**src/rtl/vga_clock_digits.sv**
```systemverilog
// Seven-segment HH:MM:SS overlay stage placed after the VGA sync generator.
// Realigns the syncs to the coordinates, renders the time glyphs and latches the time once per frame.
module vga_clock_digits #(
  parameter int       X0       = 64,
  parameter int       Y0       = 176,
  parameter logic [2:0] FG     = 3'b010,
  parameter logic [2:0] BG     = 3'b000,
  parameter bit       BLANK_LZ = 1'b1
) (
  input  logic        clk,
  input  logic        rst,
  input  logic        hsync_in,
  input  logic        vsync_in,
  input  logic        activevideo_in,
  input  logic [9:0]  x_px,
  input  logic [9:0]  y_px,
  input  logic [23:0] time_bcd,
  input  logic        colon_on,
  output logic        hsync,
  output logic        vsync,
  output logic [2:0]  rgb
);

  localparam logic [9:0] X0_V = X0[9:0];
  localparam logic [9:0] Y0_V = Y0[9:0];

  // Segment rectangles for a..g (index 0 = a), half-open [lo,hi) in glyph-cell pixels.
  localparam logic [6:0] SEG_XL [7] = '{7'd16, 7'd48, 7'd48,  7'd16,  7'd8,   7'd8,  7'd16};
  localparam logic [6:0] SEG_XH [7] = '{7'd48, 7'd56, 7'd56,  7'd48,  7'd16,  7'd16, 7'd48};
  localparam logic [6:0] SEG_YL [7] = '{7'd8,  7'd16, 7'd68,  7'd112, 7'd68,  7'd16, 7'd60};
  localparam logic [6:0] SEG_YH [7] = '{7'd16, 7'd60, 7'd112, 7'd120, 7'd112, 7'd60, 7'd68};

  // Stage A: syncs delayed one cycle so they describe the same pixel as x_px/y_px.
  logic        hs_a_q, vs_a_q, av_a_q, vs_prev_q;
  logic [23:0] time_sh_q;
  logic        colon_sh_q;
  logic        frame_start_d;

  assign frame_start_d = vs_prev_q & ~vs_a_q;

  always_ff @(posedge clk) begin
    if (rst) begin
      hs_a_q     <= 1'b1;
      vs_a_q     <= 1'b1;
      av_a_q     <= 1'b0;
      vs_prev_q  <= 1'b1;
      time_sh_q  <= 24'h000000;
      colon_sh_q <= 1'b0;
    end else begin
      hs_a_q    <= hsync_in;
      vs_a_q    <= vsync_in;
      av_a_q    <= activevideo_in;
      vs_prev_q <= vs_a_q;
      if (frame_start_d) begin
        time_sh_q  <= time_bcd;
        colon_sh_q <= colon_on;
      end
    end
  end

  // S1: locate the pixel inside the digit row; wrap-around of the subtracts rejects pixels left/above.
  logic [9:0] dx_d, dy_d;
  logic       in_win_d;

  assign dx_d     = x_px - X0_V;
  assign dy_d     = y_px - Y0_V;
  assign in_win_d = (dx_d < 10'd512) && (dy_d < 10'd128);

  logic       hs1_q, vs1_q, av1_q, win1_q;
  logic [2:0] slot1_q;
  logic [5:0] lx1_q;
  logic [6:0] ly1_q;

  always_ff @(posedge clk) begin
    if (rst) begin
      hs1_q   <= 1'b1;
      vs1_q   <= 1'b1;
      av1_q   <= 1'b0;
      win1_q  <= 1'b0;
      slot1_q <= 3'd0;
      lx1_q   <= 6'd0;
      ly1_q   <= 7'd0;
    end else begin
      hs1_q   <= hs_a_q;
      vs1_q   <= vs_a_q;
      av1_q   <= av_a_q;
      win1_q  <= in_win_d;
      slot1_q <= dx_d[8:6];
      lx1_q   <= dx_d[5:0];
      ly1_q   <= dy_d[6:0];
    end
  end

  // S2: pick the digit for this slot from the frame-stable shadow and test the segment hit.
  function automatic logic [6:0] seg_decode(input logic [3:0] n);
    logic [6:0] m;
    case (n)
      4'd0:    m = 7'b1111110;
      4'd1:    m = 7'b0110000;
      4'd2:    m = 7'b1101101;
      4'd3:    m = 7'b1111001;
      4'd4:    m = 7'b0110011;
      4'd5:    m = 7'b1011011;
      4'd6:    m = 7'b1011111;
      4'd7:    m = 7'b1110000;
      4'd8:    m = 7'b1111111;
      4'd9:    m = 7'b1111011;
      default: m = 7'b0000000;
    endcase
    return m;
  endfunction

  logic [3:0] nib_d;
  logic       is_colon_d;
  logic       blank_d;
  logic [6:0] mask_d;
  logic [6:0] seg_hit_d;
  logic       colon_hit_d;
  logic       lit2_d;
  logic [6:0] lx_ext_d;

  always_comb begin
    nib_d      = 4'hF;
    is_colon_d = 1'b0;
    case (slot1_q)
      3'd0:    nib_d = time_sh_q[23:20];
      3'd1:    nib_d = time_sh_q[19:16];
      3'd3:    nib_d = time_sh_q[15:12];
      3'd4:    nib_d = time_sh_q[11:8];
      3'd6:    nib_d = time_sh_q[7:4];
      3'd7:    nib_d = time_sh_q[3:0];
      default: is_colon_d = 1'b1;
    endcase
  end

  assign blank_d  = (BLANK_LZ != 1'b0) && (slot1_q == 3'd0) && (nib_d == 4'd0);
  assign mask_d   = blank_d ? 7'b0000000 : seg_decode(nib_d);
  assign lx_ext_d = {1'b0, lx1_q};

  genvar gi;
  generate
    for (gi = 0; gi < 7; gi++) begin : g_seg
      assign seg_hit_d[6-gi] = (lx_ext_d >= SEG_XL[gi]) && (lx_ext_d < SEG_XH[gi]) &&
                               (ly1_q >= SEG_YL[gi]) && (ly1_q < SEG_YH[gi]);
    end
  endgenerate

  assign colon_hit_d = (lx_ext_d >= 7'd28) && (lx_ext_d < 7'd36) &&
                       (((ly1_q >= 7'd40) && (ly1_q < 7'd48)) ||
                        ((ly1_q >= 7'd80) && (ly1_q < 7'd88)));

  assign lit2_d = win1_q && (is_colon_d ? (colon_sh_q && colon_hit_d)
                                        : (|(mask_d & seg_hit_d)));

  logic hs2_q, vs2_q, av2_q, lit2_q;

  always_ff @(posedge clk) begin
    if (rst) begin
      hs2_q  <= 1'b1;
      vs2_q  <= 1'b1;
      av2_q  <= 1'b0;
      lit2_q <= 1'b0;
    end else begin
      hs2_q  <= hs1_q;
      vs2_q  <= vs1_q;
      av2_q  <= av1_q;
      lit2_q <= lit2_d;
    end
  end

  // S3: colour and pin-aligned syncs all leave on the same edge.
  logic       hs3_q, vs3_q;
  logic [2:0] rgb3_q;

  always_ff @(posedge clk) begin
    if (rst) begin
      hs3_q  <= 1'b1;
      vs3_q  <= 1'b1;
      rgb3_q <= 3'b000;
    end else begin
      hs3_q  <= hs2_q;
      vs3_q  <= vs2_q;
      rgb3_q <= av2_q ? (lit2_q ? FG : BG) : 3'b000;
    end
  end

  assign hsync = hs3_q;
  assign vsync = vs3_q;
  assign rgb   = rgb3_q;

endmodule

```
**config.mk**
```make
export PLATFORM = asap7
export DESIGN_NAME = vga_clock_digits
export DESIGN_NICKNAME = d
export VERILOG_FILES = /design/src/rtl/vga_clock_digits.sv
export SDC_FILE = /design/constraint.sdc
export NUM_CORES = 1
export LEC_CHECK = 0
export BUFFER_PORTS_ARGS = -buffer_cell BUFx2_ASAP7_75t_R
export CAP_MARGIN = 20
export CORE_MARGIN = 1
export CORE_UTILIZATION = 50
export CORNER = WC
export CTS_BUF_LIST = BUFx4_ASAP7_75t_R BUFx8_ASAP7_75t_R
export DETAILED_ROUTE_END_ITERATION = 6
export PLACE_DENSITY = 0.74
export SYNTH_ARGS = -nofsm -noshare
export SYNTH_HDL_FRONTEND = slang
export SYNTH_SLANG_ARGS = --single-unit
```
**constraint.sdc**
```tcl
# times in ps, capacitances in fF
create_clock -name clk -period 740 [get_ports clk]
set_clock_uncertainty 5 [all_clocks]
set_input_delay 37 -clock clk [delete_from_list [all_inputs] [get_ports clk]]
set_output_delay 37 -clock clk [all_outputs]
set_load 5 [all_outputs]
```
## Yosys cells after proc, flatten, opt, wreduce, memory -nomap -nowiden

Memory sizes are Yosys's and may differ from the RTL's.
Index checks and enable logic that the tools add are counted.

| word-level totals | value |
|---|---|
| memories | 1 |
| output and inout bits | 5 |
| register bits | 57 |
| memory bits (read-only) | 112 |
| word-level logic and storage cells | 90 |

| cells by class | value |
|---|---|
| equality and inequality tests | 5 |
| $add $sub $neg | 2 |
| magnitude comparators | 24 |
| multiplexer cells | 4 |
| reductions and logical operators | 31 |
| bitwise logic cells | 4 |

Memories:

| name | depth | bits a word | read ports | clocked after Yosys merged registers in | write ports | RTL line | text |
|---|---|---|---|---|---|---|---|
| (no name shown) | 16 | 7 | 1 | 0 | 0 | 97 | `case (n)` |

Operators with widths:

| operator | count |
|---|---|
| $lt A7 B7 Y1 const B | 4 |
| $logic_and A1 B1 Y1 | 25 |
| $pmux W4 S6 | 1 |
| $ge A7 B7 Y1 const B | 3 |
| $lt A6 B6 Y1 const B | 3 |
| $ge A7 B6 Y1 const B | 2 |
| $lt A7 B6 Y1 const B | 2 |
| $ge A6 B5 Y1 const B | 2 |
| $lt A10 B10 Y1 const B | 1 |
| $lt A10 B8 Y1 const B | 1 |
| $sub A10 B7 Y10 const B | 1 |
| $sub A10 B8 Y10 const B | 1 |
| $eq A3 B3 Y1 const B | 3 |
| $and A7 B7 Y7 | 1 |
| $ge A7 B4 Y1 const B | 1 |
| $ge A7 B5 Y1 const B | 1 |
| $lt A7 B5 Y1 const B | 1 |
| $mux W7 | 1 |
| $reduce_or A7 Y1 | 1 |
| $ge A6 B4 Y1 const B | 1 |
| $ge A6 B6 Y1 const B | 1 |
| $lt A6 B5 Y1 const B | 1 |
| $reduce_or A6 Y1 | 1 |
| $logic_not A4 Y1 | 1 |
| other kinds (9) | 10 |

## Longest topological paths before layout

Gate-level depths: netlist of the first run.

| logic depth | value |
|---|---|
| word-level depth | 9 |
| mapped depth | 9 |
| depth with buffers taken out | 8 |

## Worst setup path before layout of the first run

OpenSTA, ideal clock, no wires.

| path | value |
|---|---|
| kind | flip-flop to flip-flop |
| start point | register slot1_q[0] |
| end point | register lit2_q |
| stages on the path, launching flop included | 10 |
| period minus slack after synthesis | 511.0 ps |
| setup slack | 229.0 ps |
| path buffers | 1 |
| data arrival time | 496.7 ps |
| data required time | 725.7 ps |
| library setup time | 9.3 ps |
| path through | DFFHQNx1 -> BUFx12f -> NAND2x1 -> AO21x1 -> AOI211x1 -> OR3x1 -> OA211x2 -> OA21x2 -> OR4x1 -> AO22x2 |

| on the way | value |
|---|---|
| longest elaborated chain between the ends | 9 |
| elaborated cells on any way between the ends | 16 |
| classes of those cells | eq/ne (5); mux (3); bitwise (1); reduce/logical (6); memory (1) |

Ends and longest elaborated chain:

| what | RTL line | text |
|---|---|---|
| from (decl) | 70 | `logic [2:0] slot1_q;` |
| from (signal assigned) | 88 | `slot1_q <= dx_d[8:6];` |
| branches (longest 7 deep; another with $mem_v2 Z16 W7) | -- |  |
| $mux W1 (*) | 152 | `assign lit2_d = win1_q && (is_colon_d ? (colon_sh_q && colon_hit_d)` |
| $logic_and A1 B1 Y1 (*) | 152 |  |
| to (signal assigned) | 167 | `lit2_q <= lit2_d;` |
| to (decl) | 155 | `logic hs2_q, vs2_q, av2_q, lit2_q;` |

Mark *: on every way between the ends.
A chain may end at the register's enable or synchronous reset.

## Worst setup path after layout of the first run

Ends and elaborated chain as after synthesis.

==> run metrics, run 1 <==
status=completed; share of cells above drive strength 1=a little over 50%; YS warnings=1; worst skew pair latency=85 ps; # IOs=between 50 and 60; Netlist cell types=36; Max Freq=roughly 1.7 GHz; multi-input logic area=approximately 19 um^2; top cells by area, synth=DFFHQNx1, OA211x2, BUFx2; Slew @ Worst Pin=261 ps; nets@finish=421; area fraction of the dominant cell type after synthesis=a little under 40%; Syn-to-layout area delta=19.2%; pwr dens=approximately 3000 mW/mm^2; Final Wtd Congestion=roughly 0.53; critical path class=reg2reg; DP Cell Count=approximately 370; fill count=between 300 and 400; placed standard-cell area=about 40 um^2; gr usage total=slightly above 7%; Buf+Inv Stages, Crit Path=0; switching share of power=between 20 and 30%; Psw=between 30 and 40 uW; Root Buffer=BUFx4; ANT cells=0; combinational power share=a little under a quarter; hold slack final=~3.7 ps; Mapped Area=38.3 um^2; max cap viols=0; Final Slew Violations=0; final WL=around 640 um; CP peak stage delay=roughly 160 ps; CTS Buf Count=5; H-tree depth=2; Finished Cell Area=45.7 um^2; Hold Vio Cnt, Final=0; worst path required time=817 ps; critical path launch point type=flop; vias in the first global route=between 2k and 3k; remaining antenna violation count after routing=0; commonest non-fill, non-tap cell in the layout=BUFx2; worst IR drop on VDD=roughly 1.0 mV; Worst-path clk slew=approximately 44 ps; minimum clock period=approximately 600 ps; via count=2,698; IO Port Bufs=48; CTS tree=built; Num Clock Sinks=slightly above 50; die width=roughly 11 um; Max stage delay cell, worst path=DFFHQNx1; Clock Power Share=approximately 25%; worst min path class=in2reg; drt pass-1 iters=3; Pint=approximately 99 uW; PostCTS Resize Cnt=0; Overflow after GRT=0; RSZ-0062 raised after global routing=false; CP max FO=14; WL/cell=~1.5 um; period utilization=between 80% and 90%; Critical Path Sink Type=flop; Reg area=approximately 15 um^2; Core Box Area=about 75 um^2; Max-slew headroom=a little under a fifth; Longest Clk Path Bufs=2; CP arrival=~670 ps; main flop type after synthesis=DFFHQNx1; largest net degree at the start of global routing=44; Vias/cell=just over 6; Cells after Synth=297; detailed router's first-iteration violation count=between 50 and 60; CP delay by family, top=compound AO/OA/AOI/OAI gates; first-pass GRT wire length=1090 um; die area=approximately 120 um^2; register bit count reported by yosys=slightly above 50; Starting Density=about half; final setup TNS=0 ps; Die Y=roughly 11 um; Async SR Flop Fraction=0%; Final Setup Violations=0; Post-CTS Setup Bufs=0; crit path cell chain=OR2x2, OA22x2, AOI211x1, OR3x1, OA211x2, OA21x2, OR4x1, AO22x2; most frequent cells in the layout=BUFx2, DFFHQNx1, OA211x2; Post-route DRC=0; sequential power share=about half; Cell Count, Final, Fillers Out=roughly 440; Seq/Total Area, Yosys=roughly 39%; Leakage=roughly 520 nW; row count=32; Mean Syn Cell Area=~0.13 um^2; area leader, netlist=DFFHQNx1; placed wire-length estimate=between 400 and 500 um
-- cell type report --
cell class                 instances  area share (%)
inverter                          25            2.65
clock inverter                     2           0.830
sequential                        51            32.6
multi-input combinational        180            41.2
tap                               64            4.09
tie                                2           0.192
timing repair buffer             106            16.9
clock buffer                       6            1.50
-- power by group through the flow --
stage | clock [mW] | combinational, mW | sequential, mW
after global placement | 0 | 0.0270 | 0.0738
after floorplan | 0 | 0.0260 | 0.0726
after CTS | 0.0355 | 0.0310 | 0.0712
after detailed placement | 0 | 0.0272 | 0.0738
final | 0.0350 | 0.0313 | 0.0712
after global routing | 0.0375 | 0.0328 | 0.0715
-- flip-flops by register name, indices dropped and copies added (netlist names) --
signal / count
ly1_q: 5
win1_q: 1
time_sh_q: 24
colon_sh_q: 1
hs2_q: 1
vs_a_q: 1
lit2_q: 1
hs1_q: 1
slot1_q: 3
vsync: 1
rgb: 1
av1_q: 1
vs1_q: 1
lx1_q: 4
av_a_q: 1
vs2_q: 1
av2_q: 1
hsync: 1
hs_a_q: 1
-- synth_stat cells (all sizes together) (2+ instances only) --
cell type  count
DFFHQN        51
BUF           40
OA211         32
NAND2         31
INV           25
AO21          19
OR3           16
AND2          14
NOR2           9
AND3           7
OR2            7
AND4           6
AOI21          6
OA21           6
OAI21          6
AOI211         4
OR4            4
AO211          2
AO22           2
XNOR2          2
XOR2           2
-- repair_timing --
action,4_1_cts,5_1_grt
hold buffers,55,2
endpoints found under the hold margin,41,2
setup endpoints to repair,0,0
-- layer usage --
| metal | GRT usage, % | routed length (um) | vias up |
|---|---|---|---|
| M2 | 14.5 | 242 | 1411 |
| M6 | 0 | 0 | 0 |
| M4 | 2.44 | 39 | 36 |
| M3 | 15.3 | 318 | 109 |
| M1 | - | - | 1142 |
| M5 | 2.72 | 37 | 0 |
| M7 | 0 | 0 | - |
-- worst paths after layout --
| path | startpoint | to | slack, ps | depth (start not counted) |
|---|---|---|---|---|
| worst max-delay path | slot1_q[0]$_SDFF_PP0_ | lit2_q$_SDFF_PP0_ | 147 | 8 |
| worst min-delay path | y_px[7] | win1_q$_SDFF_PP0_ | 4 | 4 |
| worst max register to register | slot1_q[0]$_SDFF_PP0_ | lit2_q$_SDFF_PP0_ | 147 | 8 |
| worst min register to register | hs2_q$_SDFF_PP1_ | hsync$_SDFF_PP1_ | 63 | 1 |
-- logic make-up after synthesis --
logic type | count (synthesis) | share of synthesized area (%)
buf+inv | 65 | 11.9
xor+xnor | 4 | 1.67
flops | 51 | 38.8
other cells | 1 | 0.114
simple gates | 95 | 22.6
compound gates | 81 | 24.8
-- tightest hold or removal path: stages --
cell and delay (ps):
BUFx2 20, OA21x2 29, OR4x1 22, INVx1 10
-- stage by stage --
stage | setup slack, ps | total power [mW] | util [%]
floorplan | 229 | 0.0986 | -
global placement | 161 | 0.101 | 53.8
detailed placement | 157 | 0.101 | 53.8
CTS | 150 | 0.138 | 60.6
global route | 136 | 0.142 | 60.8
finish | 147 | 0.137 | 60.8
Note: power is estimated with default switching activity, not from simulation.
==> run 2: changes to the inputs <==
- clock period: 740 -> 590 ps (I/O delays scaled with it)
==> run 2 against run 1 <==
  * Sequential power up 24%
  * Non-clock buffer count grew 9
  * Maximum frequency up 7.0%
  * Sequential share of layout area is 0.43 points lower
  * Via count up 2.8%
  * Cell area increased by 1.3%
  * Clock power rose by 21%
  * Wire length increased by 2.5%
  * Power up 25%
  * Global-route usage is 0.22 points higher
  * Largest power group unchanged
  * Highest routed layer unchanged
==> run metrics, run 2 (same netlist as run 1, synthesis figures left out) <==
status=completed (unchanged); CTS Buf Count=5 (unchanged); Hold Vio Cnt, Final=0 (unchanged); H-tree depth=2 (unchanged); Syn-to-layout area delta=20.8% (was 19.2%); pwr dens=3710 mW/mm^2 (was 3010 mW/mm^2); WL M4=50 um (was 39 um); Post-route DRC=0 (unchanged); final WL=653 um (was 637 um); max reg flops=24 (unchanged); Reg with most FFs=time_sh_q (unchanged); Final Setup Violations=0 (unchanged); Post-CTS Setup Bufs=0 (unchanged); max cap viols=0 (unchanged); Longest Clk Path Bufs=2 (unchanged); switching share of power=28.7% (was 27.3%); nets@finish=430 (was 421); sequential power share=51.6% (was 51.8%); Final Slew Violations=0 (unchanged); Num Clock Sinks=51 (unchanged); # IOs=55 (unchanged); Pwr Total=171 uW (was 137 uW); final setup TNS=0 ps (unchanged); vias in the first global route=2,741 (was 2,669); Die Y=10.8 um (unchanged); gr usage total=7.42% (was 7.20%); drt pass-1 iters=3 (unchanged); commonest non-fill, non-tap cell in the layout=BUFx2 (unchanged); CP arrival=633 ps (was 670 ps); Critical Path Sink Type=flop (unchanged); period utilization=93.9% (was 80.1%); worst min path class=in2reg (unchanged); Hold Buf Count CTS=62 (was 55); first-pass GRT wire length=1120 um (was 1090 um); Reg area=14.9 um^2 (unchanged); die width=10.8 um (unchanged); Pint=122 uW (was 99.4 uW); remaining antenna violation count after routing=0 (unchanged); PostCTS Resize Cnt=0 (unchanged); Setup Slack @ Placement=44.3 ps (was 157 ps); multi-input logic area=18.8 um^2 (unchanged); placed standard-cell area=40.7 um^2 (was 40.4 um^2); detailed router's first-iteration violation count=64 (was 59); combinational power share=23.6% (was 22.8%); M2 WL=239 um (was 242 um); Final Wtd Congestion=0.526 (was 0.527); Worst-path clk slew=48 ps (was 44 ps); setup slack after layout=35.9 ps (was 147 ps); via count=2,773 (was 2,698); CTS tree=built (unchanged); placed wire-length estimate=469 um (was 458 um); share of cells above drive strength 1=52.5% (was 51.3%); Max-slew headroom=38.2% (was 18.3%); Starting Density=51.0% (unchanged); ANT cells=0 (unchanged); IO Port Bufs=48 (unchanged); Clock Power Share=24.7% (was 25.4%); critical path class=reg2reg (unchanged); final core occ=61.6% (was 60.8%); Root Buffer=BUFx4 (unchanged); worst IR drop on VDD=1.06 mV (was 1.01 mV); Core Box Area=75.1 um^2 (unchanged); Leakage=525 nW (was 516 nW); minimum clock period=554 ps (was 593 ps); worst path required time=669 ps (was 817 ps); RSZ-0062 raised after global routing=false (unchanged); WL/cell=1.47 um (was 1.46 um); most frequent cells in the layout=BUFx2, DFFHQNx1, OA211x2 (unchanged); row count=32 (unchanged); Max Freq=1.80 GHz (was 1.69 GHz); wire length on M3=332 um (was 318 um); Vias/cell=6.23 (was 6.19); CP max FO=7 (was 14); critical path launch point type=flop (unchanged); die area=116 um^2 (unchanged); Overflow after GRT=0 (unchanged); Finished Cell Area=46.3 um^2 (was 45.7 um^2); Psw=49.2 uW (was 37.5 uW); biggest regs=time_sh_q: 24 flops, ly1_q: 5 flops, lx1_q: 4 flops (unchanged); largest net degree at the start of global routing=42 (was 44); fill count=397 (was 385); Slew @ Worst Pin=198 ps (was 261 ps); worst skew pair latency=86 ps (was 85 ps)
[run 2: cell types whose count changed in the layout (fill, tap and decap cells not counted), sizes merged]
cell  change
BUF       +8
INV       +1
[run 2: area by class of cell]
type / instances / share of cell area [%]
multi-input combinational: 180 / 40.7
sequential: 51 / 32.1
timing repair buffer: 115 / 18.2
tap: 64 / 4.03
inverter: 25 / 2.62
clock buffer: 5 / 1.10
clock inverter: 3 / 1.07
tie: 2 / 0.189
[run 2: power by group through the flow]
stage	clock network, mW	logic [mW]	registers, mW
after floorplan	0	0.0325	0.0910
after global placement	0	0.0346	0.0919
after detailed placement	0	0.0350	0.0919
after CTS	0.0425	0.0404	0.0886
after global routing	0.0448	0.0425	0.0889
final	0.0424	0.0405	0.0885
[run 2: path summary, 6_finish.rpt]
path | from | endpoint | slack, ps | cells after the start
setup / recovery | slot1_q[1]$_SDFF_PP0_ | lit2_q$_SDFF_PP0_ | 36 | 8
hold / removal | rst | av1_q$_SDFF_PP0_ | 0.9 | 3
setup reg to reg | slot1_q[1]$_SDFF_PP0_ | lit2_q$_SDFF_PP0_ | 36 | 8
hold reg to reg | hs_a_q$_SDFF_PP1_ | hs1_q$_SDFF_PP1_ | 63 | 1
[run 2: metal layers]
metal	track usage, %	share of wire, %
M7	0	0
M6	0	0
M5	2.50	4.6
M4	2.55	7.7
M3	15.7	51
M2	15.3	37
[run 2: metrics by stage]
step / hold slack, ps / cells
2_1_floorplan: 17.3 / 298
3_3_place_gp: 54.6 / 375
3_5_place_dp: 55.2 / 375
4_1_cts: 0.946 / 445
5_1_grt: 0.0859 / 445
6_report: 0.862 / 445
[run 2: worst max-delay path, cell delays in order, from the launching register on]
cell and delay (ps):
DFFHQNx1 137, OR2x2 56, OA22x2 37, AOI211x1 69, OR3x1 60, OA211x2 49, OA21x2 37, OR4x1 60
AO22x2 40
==> run 3: changes to the inputs <==
==> constraint.sdc (replaced) <==
# times in ps, capacitances in fF
create_clock -name clk -period 590 [get_ports clk]
set_clock_uncertainty 5 [all_clocks]
set_input_delay 88.5 -clock clk [delete_from_list [all_inputs] [get_ports clk]]
set_output_delay 88.5 -clock clk [all_outputs]
set_load 5 [all_outputs]
==> run 3 against run 2 <==
  * Via count fell by 13%
  * Power fell by 2.6%
  * Setup slack lost 3.9 ps
  * Maximum frequency decreased by 0.69%
  * Register-to-register slack got worse by 4 ps
  * Flip-flop and latch count stayed put
  * Largest power group unchanged
  * Die area did not move
  * Combinational power down 14%
  * Hold slack improved by 15 ps
  * Sequential power about the same
==> run metrics, run 3 (same netlist as run 1, synthesis figures left out) <==
worst min path class=in2reg (unchanged); largest net degree at the start of global routing=42 (unchanged); placed standard-cell area=40.7 um^2 (about the same); remaining antenna violation count after routing=0 (unchanged); die area=116 um^2 (unchanged); detailed router's first-iteration violation count=31 (was 64); drt pass-1 iters=4 (was 3); worst path required time=670 ps (was 669 ps); Final Wtd Congestion=0.530 (was 0.526); pwr dens=4000 mW/mm^2 (was 3710 mW/mm^2); final setup TNS=0 ps (unchanged); status=completed (unchanged); Max-slew headroom=38.2% (about the same); Vias/cell=6.34 (was 6.23); Starting Density=51.0% (unchanged); Hold Buf Count CTS=0 (was 62); die width=10.8 um (unchanged); Clock Power Share=26.0% (was 24.7%); busiest layer in global routing=M2 (was M3); RSZ-0062 raised after global routing=false (unchanged); worst IR drop on VDD=1.25 mV (was 1.06 mV); CTS Buf Count=5 (unchanged); share of cells above drive strength 1=43.1% (was 52.5%); switching share of power=28.9% (was 28.7%); Critical Path Sink Type=flop (unchanged); Num Clock Sinks=51 (unchanged); ANT cells=0 (unchanged); Core Box Area=75.1 um^2 (unchanged); Leakage=465 nW (was 525 nW); GRT M2 Usage=14.1% (was 15.3%); gr usage total=6.70% (was 7.42%); Longest Clk Path Bufs=2 (unchanged); via count=2,423 (was 2,773); most frequent cells in the layout=DFFHQNx1, BUFx2, OA211x2 (was BUFx2, DFFHQNx1, OA211x2); worst skew pair latency=87 ps (was 86 ps); Finished Cell Area=41.7 um^2 (was 46.3 um^2); PostCTS Resize Cnt=0 (unchanged); Slew @ Worst Pin=198 ps (about the same); nets@finish=367 (was 430); Syn-to-layout area delta=8.83% (was 20.8%); Max stage delay cell, worst path=DFFHQNx1 (unchanged); critical path launch point type=flop (unchanged); Cell Count, Final, Fillers Out=382 (was 445); period utilization=94.6% (was 93.9%); Post-CTS Setup Bufs=0 (unchanged); vias in the first global route=2,390 (was 2,741); # IOs=55 (unchanged); Die Y=10.8 um (unchanged); Setup Slack @ Placement=39.7 ps (was 44.3 ps); DP Cell Count=374 (was 375); setup slack after layout=32.1 ps (was 35.9 ps); IO Port Bufs=48 (unchanged); M4 Usage GRT=2.62% (was 2.55%); Hold Vio Cnt, Final=0 (unchanged); Root Buffer=BUFx4 (unchanged); CP arrival=638 ps (was 633 ps); CP peak stage delay=135 ps (was 137 ps); Reg with most FFs=time_sh_q (unchanged); Final Setup Violations=0 (unchanged); final WL=592 um (was 653 um); Worst-path clk slew=49 ps (was 48 ps); crit path cell chain=INVx2, AOI211x1, OR3x2, OR3x1, OA211x2, OA21x2, OR4x1, AO22x2 (was OR2x2, OA22x2, AOI211x1, OR3x1, OA211x2, OA21x2, OR4x1, AO22x2); sequential power share=53.1% (was 51.6%); Overflow after GRT=0 (unchanged); combinational power share=20.8% (was 23.6%); row count=32 (unchanged); critical path class=reg2reg (unchanged); CTS tree=built (unchanged); max cap viols=0 (unchanged); biggest regs=time_sh_q: 24 flops, ly1_q: 5 flops, lx1_q: 4 flops (unchanged); placed wire-length estimate=456 um (was 469 um); Final Slew Violations=0 (unchanged); H-tree depth=2 (unchanged); max reg flops=24 (unchanged); minimum clock period=558 ps (was 554 ps); Psw=48.2 uW (was 49.2 uW); first-pass GRT wire length=1010 um (was 1120 um); CP max FO=11 (was 7); Post-route DRC=0 (unchanged); Max Freq=1.79 GHz (was 1.80 GHz); WL/cell=1.55 um (was 1.47 um); GRT M3 Usage=13.6% (was 15.7%); Pint=118 uW (was 122 uW)
## run 3: changes by cell type in the layout (fill, tap and decap cells not counted)
cell          delta
CKINVDCx6p67     -1
CKINVDCx8        +1
INVx5            +1
INVx2            -1
BUFx2           -63
## run 3: worst paths after layout
| path | depth (start not counted) | slack (ps) | from | to |
|---|---|---|---|---|
| worst max-delay path | 8 | 32 | slot1_q[2]$_SDFF_PP0_ | lit2_q$_SDFF_PP0_ |
| worst min-delay path | 2 | 16 | x_px[6] | slot1_q[0]$_SDFF_PP0_ |
| worst max register to register | 8 | 32 | slot1_q[2]$_SDFF_PP0_ | lit2_q$_SDFF_PP0_ |
| worst min register to register | 1 | 63 | hs2_q$_SDFF_PP1_ | hsync$_SDFF_PP1_ |
## run 3: metrics by stage
step | hold WS (ps) | power [mW] | util, %
3_3_place_gp | 63.0 | 0.126 | 54.1
3_5_place_dp | 63.6 | 0.127 | 54.1
4_1_cts | 13.8 | 0.168 | 55.5
6_report | 15.7 | 0.167 | 55.5
5_1_grt | 14.1 | 0.172 | 55.5
2_1_floorplan | 62.4 | 0.123 | -
## run 3: final cells by class
cell class	count	area, um^2
fillers	396	33.4
multi-input cells	180	18.8
flip-flops and latches	51	14.9
repair buffers	52	3.81
well taps	64	1.87
inverters	25	1.21
clock buffers	5	0.510
clock inverters	3	0.510
tie cells	2	0.0875
## run 3: per-layer routing
layer  routed length, um  part of all wire [%]
M7                     0                     0
M6                     0                     0
M5                    28                   4.7
M4                    39                   6.6
M3                   296                    50
M2                   227                    38
## run 3: critical path, delay by kind of cell (launching register included)
kind	cells	cell delay, ps
simple gates	3	187
compound gates	4	169
flops	1	135
buf+inv	1	60
## run 3: power by group through the flow
stage | sequential, mW | combinational [mW] | clock, mW
2_1_floorplan | 0.0910 | 0.0325 | 0
5_1_grt | 0.0891 | 0.0366 | 0.0465
3_3_place_gp | 0.0921 | 0.0343 | 0
3_5_place_dp | 0.0920 | 0.0346 | 0
6_report | 0.0887 | 0.0348 | 0.0434
4_1_cts | 0.0887 | 0.0348 | 0.0441
